<file path="config.mk">
export PLATFORM = asap7
export DESIGN_NAME = key_uart_sched
export DESIGN_NICKNAME = d
export VERILOG_FILES = /design/src/rtl/key_uart_sched_pkg.sv /design/src/rtl/key_uart_sched_sync_fifo.sv /design/src/rtl/key_uart_sched.sv
export SDC_FILE = /design/constraint.sdc
export NUM_CORES = 1
export LEC_CHECK = 0
export ABC_AREA = 1
export BUFFER_PORTS_ARGS = -buffer_cell BUFx3_ASAP7_75t_R
export CORE_ASPECT_RATIO = 0.7
export CORE_UTILIZATION = 55
export CORNER = TC
export CTS_CLUSTER_SIZE = 14
export DETAILED_ROUTE_END_ITERATION = 16
export MAX_ROUTING_LAYER = M5
export PLACE_DENSITY = 0.77
export SLEW_MARGIN = 20
export SYNTH_ARGS = -nofsm -noshare
export SYNTH_HDL_FRONTEND = slang
export SYNTH_SLANG_ARGS = --single-unit
</file>
<file path="constraint.sdc">
# times in ps, capacitances in fF
create_clock -name Clk -period 760 [get_ports Clk]
set_input_delay 38 -clock Clk [delete_from_list [all_inputs] [get_ports Clk]]
set_output_delay 38 -clock Clk [all_outputs]
set_load 0.5 [all_outputs]
</file>
<file path="src/rtl/key_uart_sched_pkg.sv">
// Shared encodings and defaults for the key/second-source UART byte scheduler.
package key_uart_sched_pkg;

  localparam logic [1:0] ST_IDLE = 2'd0;
  localparam logic [1:0] ST_SEND = 2'd1;
  localparam logic [1:0] ST_WAIT = 2'd2;

  localparam int FIFO_AW_DEF    = 2;
  localparam int TX_TIMEOUT_DEF = 65535;

  typedef struct packed {
    logic       vld;
    logic [7:0] data;
  } pend_t;

endpackage

</file>
<file path="src/rtl/key_uart_sched_sync_fifo.sv">
// Small synchronous FIFO; extra pointer MSB distinguishes full from empty.
module sync_fifo #(
  parameter int W  = 8,
  parameter int AW = 2
) (
  input  logic         Clk,
  input  logic         Rst_n,
  input  logic         push,
  input  logic [W-1:0] din,
  input  logic         pop,
  output logic [W-1:0] dout,
  output logic         full,
  output logic         empty
);

  logic [AW:0]  wr_ptr;
  logic [AW:0]  rd_ptr;
  logic [W-1:0] mem [2**AW];
  logic         do_push;
  logic         do_pop;

  assign empty   = (wr_ptr == rd_ptr);
  assign full    = (wr_ptr[AW] != rd_ptr[AW]) && (wr_ptr[AW-1:0] == rd_ptr[AW-1:0]);
  assign do_pop  = pop && !empty;
  // a pop on the same edge frees the slot, so a push into a full FIFO is legal then
  assign do_push = push && (!full || do_pop);
  assign dout    = mem[rd_ptr[AW-1:0]];

  always_ff @(posedge Clk or negedge Rst_n) begin
    if (!Rst_n) begin
      wr_ptr <= '0;
      rd_ptr <= '0;
    end else begin
      if (do_push) wr_ptr <= wr_ptr + 1'b1;
      if (do_pop)  rd_ptr <= rd_ptr + 1'b1;
    end
  end

  always_ff @(posedge Clk) begin
    if (do_push) mem[wr_ptr[AW-1:0]] <= din;
  end

endmodule

</file>
<file path="src/rtl/key_uart_sched.sv">
// Round-robin scheduler of two byte sources onto one UART byte transmitter.
//  state | meaning
//  IDLE  | waiting for a queued byte; pops FIFO head into Data_byte
//  SEND  | one-cycle Send_en pulse, timeout counter cleared
//  WAIT  | waiting for Tx_Done or timeout (sets sticky tmo_err)
module key_uart_sched
  import key_uart_sched_pkg::*;
#(
  parameter int FIFO_AW    = FIFO_AW_DEF,
  parameter int TX_TIMEOUT = TX_TIMEOUT_DEF
) (
  input  logic       Clk,
  input  logic       Rst_n,
  input  logic       req0_en,
  input  logic [7:0] req0_byte,
  input  logic       req1_en,
  input  logic [7:0] req1_byte,
  input  logic       Tx_Done,
  output logic       Send_en,
  output logic [7:0] Data_byte,
  output logic       busy,
  output logic       fifo_full,
  output logic [7:0] drop_cnt,
  output logic       tmo_err
);

  localparam int CW = $clog2(TX_TIMEOUT + 1);
  localparam logic [CW-1:0] TMO_TERM = CW'(TX_TIMEOUT - 1);

  pend_t       pend0;
  pend_t       pend1;
  logic        rr;
  logic        gnt0;
  logic        gnt1;
  logic        push;
  logic [7:0]  push_data;
  logic        pop;
  logic [7:0]  fifo_dout;
  logic        fifo_empty;
  logic        drop0;
  logic        drop1;
  logic [8:0]  drop_sum;
  logic [1:0]  state;
  logic [CW-1:0] tmo_cnt;

  // rr == 0 favours requester 0 when both are pending
  always_comb begin
    gnt0 = 1'b0;
    gnt1 = 1'b0;
    if (!fifo_full) begin
      if (pend0.vld && (!pend1.vld || !rr)) gnt0 = 1'b1;
      else if (pend1.vld)                   gnt1 = 1'b1;
    end
  end

  assign push      = gnt0 || gnt1;
  assign push_data = gnt0 ? pend0.data : pend1.data;
  assign drop0     = req0_en && pend0.vld && !gnt0;
  assign drop1     = req1_en && pend1.vld && !gnt1;
  assign drop_sum  = {1'b0, drop_cnt} + {8'd0, drop0} + {8'd0, drop1};
  assign pop       = (state == ST_IDLE) && !fifo_empty;
  assign Send_en   = (state == ST_SEND);
  assign busy      = (state != ST_IDLE);

  always_ff @(posedge Clk or negedge Rst_n) begin
    if (!Rst_n) begin
      pend0    <= '0;
      pend1    <= '0;
      rr       <= 1'b0;
      drop_cnt <= '0;
    end else begin
      if (req0_en)   pend0 <= {1'b1, req0_byte};
      else if (gnt0) pend0.vld <= 1'b0;
      if (req1_en)   pend1 <= {1'b1, req1_byte};
      else if (gnt1) pend1.vld <= 1'b0;
      if (push && pend0.vld && pend1.vld) rr <= ~rr;
      drop_cnt <= drop_sum[8] ? 8'hFF : drop_sum[7:0];
    end
  end

  sync_fifo #(
    .W  (8),
    .AW (FIFO_AW)
  ) u_fifo (
    .Clk   (Clk),
    .Rst_n (Rst_n),
    .push  (push),
    .din   (push_data),
    .pop   (pop),
    .dout  (fifo_dout),
    .full  (fifo_full),
    .empty (fifo_empty)
  );

  always_ff @(posedge Clk or negedge Rst_n) begin
    if (!Rst_n) begin
      state     <= ST_IDLE;
      Data_byte <= '0;
      tmo_cnt   <= '0;
      tmo_err   <= 1'b0;
    end else begin
      case (state)
        ST_IDLE: begin
          if (!fifo_empty) begin
            Data_byte <= fifo_dout;
            state     <= ST_SEND;
          end
        end
        ST_SEND: begin
          tmo_cnt <= '0;
          state   <= ST_WAIT;
        end
        ST_WAIT: begin
          if (Tx_Done) begin
            state <= ST_IDLE;
          end else if (tmo_cnt == TMO_TERM) begin
            tmo_err <= 1'b1;
            state   <= ST_IDLE;
          end else begin
            tmo_cnt <= tmo_cnt + 1'b1;
          end
        end
        default: state <= ST_IDLE;
      endcase
    end
  end

endmodule

</file>
==> flow_summary.ini, run 1 <==
[status]
status = complete, but fails checks
failed_checks = negative hold slack

[logic_synthesis]
synth-seq-cells = 92
synth_comb_area_leader = simple AND/OR/NAND/NOR gates
ys_seq_area_frac = 0.4461
synth_compound_area_frac = 0.2206
synthTopCellsByArea = DFFASRHQNx1 32%, DFFHQNx1 13%, OAI21x1 11%, AO21x1 6.9%, NOR2x1 6.4%
yosys_warnings = 1
synthSimpleGateAreaFrac = 0.2230
yosys.area_share.xor_xnor = 0.02271
yosys.area.top_type = DFFASRHQNx1
syn_inst = 515
synth_adder_area_share = 0.002839
syn_area_um2 = 71.91
syn_avg_cell_area_um2 = 0.1396
synth_top_area_frac = 0.3163
synth_cell_type_count = 31

[final_layout]
final_cell_mix = 76 x INVx1, 69 x OAI21x1, 60 x DFFASRHQNx1, 60 x TIEHIx1, 57 x AO21x1
layout_commonest_cell = INVx1
multi_input_area_um2 = 33.74
seq_area_um2 = 32.08
final_cells = 703
n_fill_cell = 672
num_antenna_cells = 0
final_layout_size_suffix_gt1_frac = 0.1975
nets = 650
syn_to_final_growth_pct = 13.26

[global_route]
grt_pass1_vias = 4126
grt_pass1_wl_um = 1959
grt_start_max_net_pins = 61
grt_usage = 0.1078
overflow = 0

[detailed_routing]
via_per_inst = 6.454
via_count = 4537
drtAntennaViolNets = 0
drtIter0Drc = 67
wirelength_um = 1174
firstDrtPassIters = 3
drc = 0
post_drt_wl_per_cell_um = 1.670

[pwr]
power_switching_uw = 326.5
peakVddDrop_uv = 2756
p_int_uw = 409.9
power_frac_seq = 0.335
power_leakage_nw = 55.83
p_sw_frac = 0.4434
pwr-share-comb = 0.536
power_density_nw_per_um2 = 9043
clockPowerShare = 0.129

[cts]
htree_levels = 3
cts_setup_buffers = 0
cts_made_buffers = 9
clockRootBuffer = BUFx4
post_cts_resized = 0
clock_latency_ps = 65
clkTransAtPathRegs_ps = 26
clock-sinks = 92
cts_tree = built
cts_buffer_depth = 2

[die]
core-area_um2 = 128.6
dieWidth_um = 15.67
io_pins = 41
start_util = 0.5592
dieArea_um2 = 181.2
die_h_um = 11.57
row_count = 35

[critical_path]
crit_required_ps = 806
critPathCaptureType = flop
crit_fanout = 13
cp-start-kind = flop
path_class = reg2reg
cp.arrival_ps = 577

[placement]
dp_hpwl_um = 837.2
place_inst = 664
gp_congestion = 0.6054
port_buffers = 40

[sta]
maxSlewViolCount = 0
period_needed_ps = 531.1
fin_hold_ws_ps = -6.316
final-hold-violation-count = 3
clock_skew_ps = 4.791
fin_tns_setup_ps = 0
worst_pin_slew_ps = 203.3
min_period_over_period = 0.6988
max_freq_mhz = 1883
rsz0062_at_grt = false
setup_viol = 0
relSlewSlack = 0.3648

[flow_run]
cap_violations = 0

[hold_path]
worstHoldPathType = in2async
critical path, cell delays in order (launching register included):
cell and delay [ps]:
DFFASRHQNx1 123, XOR2x1 53, NOR2x2 25, NAND2x2 26, NAND2x2 38, AND3x1 38
FAx1 26, INVx1 22, NAND2x1 15, NOR2x1 19, AND4x1 41, NAND2x1 20
NOR2x1 22, INVx1 25, NAND2x1 15
stage by stage:
stage / power (mW) / instance area [µm²] / hold WS, ps / utilization / setup WS [ps]
final: 0.7365 / 81.44 / -6.316 / 0.6333 / 228.9
after global routing: 0.7673 / 81.44 / 0.1356 / 0.6333 / 204.2
after CTS: 0.7391 / 81.01 / 2.055 / 0.6299 / 231.8
after detailed placement: 0.6446 / 77.74 / 60.46 / 0.6045 / 231.3
after global placement: 0.6397 / 77.74 / 60.28 / 0.6045 / 239.1
after floorplan: 0.6139 / 74.49 / 16.84 / - / 312.8
kinds of logic after synthesis:
family | count (synthesis)
flip-flops | 92
adder cells (fa/ha/maj) | 1
AO/OA/AOI/OAI | 149
other | 1
XOR/XNOR | 10
AND/OR/NAND/NOR | 160
buffers and inverters | 102
power by group through the flow:
stage	sequential, mW	combinational (mW)	clock, mW
2_1_floorplan	0.240	0.374	0
3_3_place_gp	0.251	0.389	0
3_5_place_dp	0.252	0.393	0
4_1_cts	0.247	0.396	0.0964
5_1_grt	0.250	0.417	0.101
6_report	0.247	0.395	0.0951
state kept, by name, indices dropped and copies added, names as in the netlist:
signal and flops:
pend1 9, tmo_err 1, state 2, u_fifo.mem 32, rr 1, u_fifo.rd_ptr 3
tmo_cnt 16, Data_byte 8, u_fifo.wr_ptr 3, drop_cnt 8, pend0 9
cells in the mapped netlist, drive strengths merged:
library cell,n
NAND3,12
INV,81
XNOR2,4
OAI21,69
BUF,21
AND3,23
NOR2,59
AOI21,9
NOR3,1
AND2,10
DFFHQN,32
NAND2,50
AO221,8
AO21,57
FA,1
AND4,3
XOR2,6
OA21,6
TIEHI,1
DFFASRHQN,60
OR3,2
layer usage:
metal	up-vias	track usage	wire [µm]
M7	-	-	0
M6	0	-	0
M5	0	0.01759	17
M4	17	0.02411	115
M3	210	0.1433	518
M2	2496	0.2237	523
M1	1814	-	-
final timing paths:
check / startpoint / endpoint / slack [ps] / cells after the start
setup reg to reg: u_fifo.wr_ptr[1]$_DFFE_PN0P_ / drop_cnt[0]$_DFF_PN0_ / 229 / 14
setup / recovery: u_fifo.wr_ptr[1]$_DFFE_PN0P_ / drop_cnt[0]$_DFF_PN0_ / 229 / 14
hold / removal: Rst_n / drop_cnt[7]$_DFF_PN0_ / -6 / 1
min in group Clk: req0_byte[6] / pend0[6]$_DFFE_PN0P_ / 4 / 3
hold reg to reg: u_fifo.mem[0][7]$_DFFE_PP_ / u_fifo.mem[0][7]$_DFFE_PP_ / 60 / 3
max in group asynchronous: Rst_n / Data_byte[6]$_DFFE_PN0P_ / 712 / 1
area by class of cell:
cell class | count | area share
Clock buffer | 14 | 0.02309
Clock inverter | 2 | 0.001790
Inverter | 81 | 0.04511
Multi-Input combinational cell | 320 | 0.4142
Sequential cell | 92 | 0.3938
Tap cell | 70 | 0.02506
Tie cell | 60 | 0.03222
Timing Repair Buffer | 64 | 0.06463
what timing repair did:
action	CTS	global route
endpoints found under the setup margin	0	0
hold endpoints to repair	17	6
hold buffers	17	6
No activity file was read; power rests on OpenSTA's default activity.
==> run 2, diff against run 1 <==
PLACE_DENSITY = 0.8   (was 0.77)
clock period = 480 ps   (was 760 ps; I/O delays follow)
==> flow_summary.ini, run 2 (synthesis results as in run 1) <==
[sta]
worst_pin_slew_ps = 193.2
setup_viol = 0
maxSlewViolCount = 0
final-hold-violation-count = 0
fin_hold_ws_ps = 3.357
fin_tns_setup_ps = 0
min_period_over_period = 0.9294
max_freq_mhz = 2242
relSlewSlack = 0.3963
rsz0062_at_grt = false
clock_skew_ps = 5.284
period_needed_ps = 446.1

[die]
io_pins = 41
dieWidth_um = 15.67
core-area_um2 = 128.6
start_util = 0.5592
dieArea_um2 = 181.2
row_count = 35
die_h_um = 11.57

[cts]
htree_levels = 3
cts_made_buffers = 9
cts_buffer_depth = 2
clock_latency_ps = 66
post_cts_resized = 0
cts_tree = built
clkTransAtPathRegs_ps = 26
clockRootBuffer = BUFx4
clock-sinks = 92

[detailed_routing]
firstDrtPassIters = 4
wirelength_um = 1228
via_per_inst = 6.467
highest_layer = M5
route.layer.m2.wl_um = 537
via_count = 4779
drtIter0Drc = 95
drc = 0
wl_m3_um = 566
drtAntennaViolNets = 0
post_drt_wl_per_cell_um = 1.662
route.m4.wl_um = 108

[critical_path]
reg2reg_depth = 14
crit_required_ps = 526
critPathCaptureType = flop
cp.arrival_ps = 492
path_class = reg2reg
crit_fanout = 11
cp-start-kind = flop

[hold_path]
holdPathStages = 4
worstHoldPathType = in2reg

[global_route]
grt_usage = 0.1122
overflow = 0
grt_start_max_net_pins = 61
grt_pass1_vias = 4390
grt_pass1_wl_um = 2066

[placement]
dp_hpwl_um = 876.3
gp_congestion = 0.5889
port_buffers = 40

[flow_run]
cap_violations = 0

[pwr]
power_leakage_nw = 58.24
peakVddDrop_uv = 4649
power_density_nw_per_um2 = 14010

[status]
status = finished, final reports clean

[final_layout]
final_cell_mix = 76 x INVx1, 69 x OAI21x1, 60 x DFFASRHQNx1, 60 x TIEHIx1, 57 x AO21x1
largest_register_ffs = 32
num_antenna_cells = 0
layout_commonest_cell = INVx1
final_layout_size_suffix_gt1_frac = 0.2407
syn_to_final_growth_pct = 16.77
nets = 686
==> run 2: where the power goes <==
group / leakage, nW / total, mW / internal, mW / switching (mW)
registers: 17.3 / 0.377 / 0.333 / 0.0438
clock network: 2.32 / 0.139 / 0.0614 / 0.0778
logic: 38.6 / 0.661 / 0.257 / 0.404
==> run 2: final timing paths <==
path	end	slack (ps)	start
worst min register to register	u_fifo.mem[2][3]$_DFFE_PP_	59	u_fifo.mem[2][3]$_DFFE_PP_
worst min-delay path	tmo_err$_DFFE_PN0P_	3	Tx_Done
min in group asynchronous	drop_cnt[7]$_DFF_PN0_	13	Rst_n
worst max-delay path	drop_cnt[0]$_DFF_PN0_	34	u_fifo.rd_ptr[1]$_DFFE_PN0P_
worst max register to register	drop_cnt[0]$_DFF_PN0_	34	u_fifo.rd_ptr[1]$_DFFE_PN0P_
max in group asynchronous	tmo_cnt[3]$_DFFE_PN0P_	419	Rst_n
==> run 2: layout make-up <==
class / count / area [µm²]
Clock inverter: 5 / 0.4082
Inverter: 81 / 3.674
Tap cell: 70 / 2.041
Tie cell: 60 / 2.624
Fill cell: 627 / 44.63
Sequential cell: 92 / 32.08
Clock buffer: 11 / 1.429
Timing Repair Buffer: 100 / 7.975
Multi-Input combinational cell: 320 / 33.74
==> run 2: worst max-delay path, stage by stage (launching register included) <==
cell         delay, ps
DFFASRHQNx1         71
XOR2x1              34
NOR2x2              21
NAND2x2             25
NAND2x2             27
AND3x1              34
FAx1                26
INVx1               22
NAND2x1             15
NOR2x1              21
AND4x1              43
NAND2x1             20
NOR2x1              23
INVx1               26
NAND2x1             16
==> run 2: routing by layer <==
layer,global-route usage,vias up
M3,0.1581,238
M1,-,1887
M7,-,-
M6,-,0
M2,0.2288,2637
M4,0.02216,17
M5,0.01394,0
==> run 2: timing repair <==
| item | 4_1_cts | 5_1_grt |
|---|---|---|
| hold buffers | 52 | 1 |
| endpoints found under the hold margin | 79 | 4 |
| endpoints found under the setup margin | 0 | 1 |
| setup buffers | 0 | 3 |
==> run 2: stage by stage <==
step	setup slack, ps	area (µm²)	total power, mW	std cells	util
3_3_place_gp	34.86	78.00	1.015	667	0.6066
4_1_cts	18.53	83.63	1.169	735	0.6503
3_5_place_dp	20.19	78.00	1.025	667	0.6066
2_1_floorplan	32.81	74.49	0.9719	574	-
6_report	33.91	83.97	1.177	739	0.6529
5_1_grt	15.31	83.97	1.222	739	0.6529
==> run 3, diff against run 2 <==
PLACE_DENSITY = 0.77   (was 0.8)
clock period = 530 ps   (was 480 ps; I/O delays follow)
==> flow_summary.ini, run 3 (synthesis results as in run 1) <==
[detailed_routing]
wirelength_um = 1196
route.m4.wl_um = 104
route.layer.m2.wl_um = 545
via_count = 4691
drtAntennaViolNets = 0
drtIter0Drc = 74
firstDrtPassIters = 3
via_per_inst = 6.391
post_drt_wl_per_cell_um = 1.629
drc = 0
wl_m3_um = 527

[die]
io_pins = 41
core-area_um2 = 128.6
start_util = 0.5592
dieWidth_um = 15.67
die_h_um = 11.57
row_count = 35
dieArea_um2 = 181.2

[hold_path]
worstHoldPathType = in2async

[final_layout]
final_layout_size_suffix_gt1_frac = 0.2349
num_antenna_cells = 0
nets = 681
largest_register_ffs = 32
final_cell_mix = 76 x INVx1, 69 x OAI21x1, 60 x DFFASRHQNx1, 60 x TIEHIx1, 57 x AO21x1
layout_commonest_cell = INVx1
n_fill_cell = 652
syn_to_final_growth_pct = 15.88

[sta]
max_freq_mhz = 2056
fin_tns_setup_ps = 0
setup_viol = 0
worst_pin_slew_ps = 207.9
clock_skew_ps = 4.464
rsz0062_at_grt = false
period_needed_ps = 486.5
min_period_over_period = 0.9179
maxSlewViolCount = 0
relSlewSlack = 0.3504
final-hold-violation-count = 2
fin_hold_ws_ps = -6.676

[pwr]
power_density_nw_per_um2 = 12500
peakVddDrop_uv = 3976
p_total_mw = 1.042
power_leakage_nw = 57.36

[cts]
cts_tree = built
cts_buffer_depth = 2
cts_setup_buffers = 0
clock-sinks = 92
cts_made_buffers = 9
htree_levels = 3
clkTransAtPathRegs_ps = 27
clockRootBuffer = BUFx4
post_cts_resized = 0
clock_latency_ps = 65

[critical_path]
crit_fanout = 13
reg2reg_from = u_fifo.wr_ptr[0]$_DFFE_PN0P_
r2r_end = drop_cnt[0]$_DFF_PN0_
critPathCaptureType = flop
r2r_slack_ps = 43
startpoint = u_fifo.wr_ptr[0]$_DFFE_PN0P_
cp-start-kind = flop
path_class = reg2reg
cp.arrival_ps = 533
crit_required_ps = 577
reg2reg_depth = 14

[global_route]
grt_pass1_wl_um = 2038
grt_usage = 0.1110
grt_pass1_vias = 4434
grt_start_max_net_pins = 61
overflow = 0

[placement]
dp_hpwl_um = 848.8
port_buffers = 40
gp_congestion = 0.5894

[status]
status = complete, but fails checks
failed_checks = negative hold slack

[flow_run]
cap_violations = 0
## run 3: changes by cell type in the layout (fill, tap and decap cells not counted), sizes merged
cell / previous run / this run
BUF: 111 / 106
## run 3: layer usage
metal  share of wire  up-vias  global-route usage
M1                 -     1876                   -
M2              0.46     2580              0.2261
M3              0.44      214              0.1498
M4             0.087       21             0.02520
M5             0.016        0             0.01919
M6                 0        0                   -
M7                 0        -                   -
## run 3: how the worst max path moves through the flow
stage / endpoint / slack [ps] / cells after the start
2_1_floorplan: drop_cnt[0]$_DFF_PN0_ / 83 / 16
3_3_place_gp: drop_cnt[0]$_DFF_PN0_ / 54 / 14
3_5_place_dp: drop_cnt[0]$_DFF_PN0_ / 42 / 14
4_1_cts: drop_cnt[0]$_DFF_PN0_ / 42 / 14
5_1_grt: drop_cnt[0]$_DFF_PN0_ / 21 / 14
6_report: drop_cnt[0]$_DFF_PN0_ / 43 / 14
## run 3: timing repair
action,CTS,global route
hold endpoints to repair,79,0
setup endpoints to repair,0,0
hold buffers,52,0
## run 3: power breakdown
group / internal [mW] / switching [mW]
clock network: 0.0450 / 0.0709
registers: 0.302 / 0.0420
logic: 0.223 / 0.358
## run 3: through the flow
| step | worst slack [ps] | cell area [µm²] | utilization | hold slack (ps) | std cells |
|---|---|---|---|---|---|
| 3_5_place_dp | 41.84 | 77.92 | 0.6059 | 48.96 | 666 |
| 3_3_place_gp | 53.82 | 77.92 | 0.6059 | 48.73 | 666 |
| 6_report | 43.50 | 83.32 | 0.6480 | -6.676 | 734 |
| 2_1_floorplan | 82.81 | 74.49 | - | 5.337 | 574 |
| 4_1_cts | 41.60 | 83.32 | 0.6480 | 3.399 | 734 |
| 5_1_grt | 20.78 | 83.32 | 0.6480 | 2.078 | 734 |
## run 3: layout make-up
type                            instances  area, µm²  share of cell area
Timing Repair Buffer                   95      7.552             0.09064
Clock inverter                          5     0.4228            0.005074
Tap cell                               70      2.041             0.02450
Tie cell                               60      2.624             0.03150
Inverter                               81      3.674             0.04409
Multi-Input combinational cell        320      33.74              0.4049
Sequential cell                        92      32.08              0.3850
Clock buffer                           11      1.196             0.01435
## run 3: worst max-delay path, cell delays in order (launching register included)
cell and delay (ps):
DFFASRHQNx1 92, XOR2x1 42, NOR2x2 22, NAND2x2 24
NAND2x2 37, AND3x1 39, FAx1 26, INVx1 22
NAND2x1 15, NOR2x1 20, AND4x1 41, NAND2x1 20
NOR2x1 22, INVx1 25, NAND2x1 16
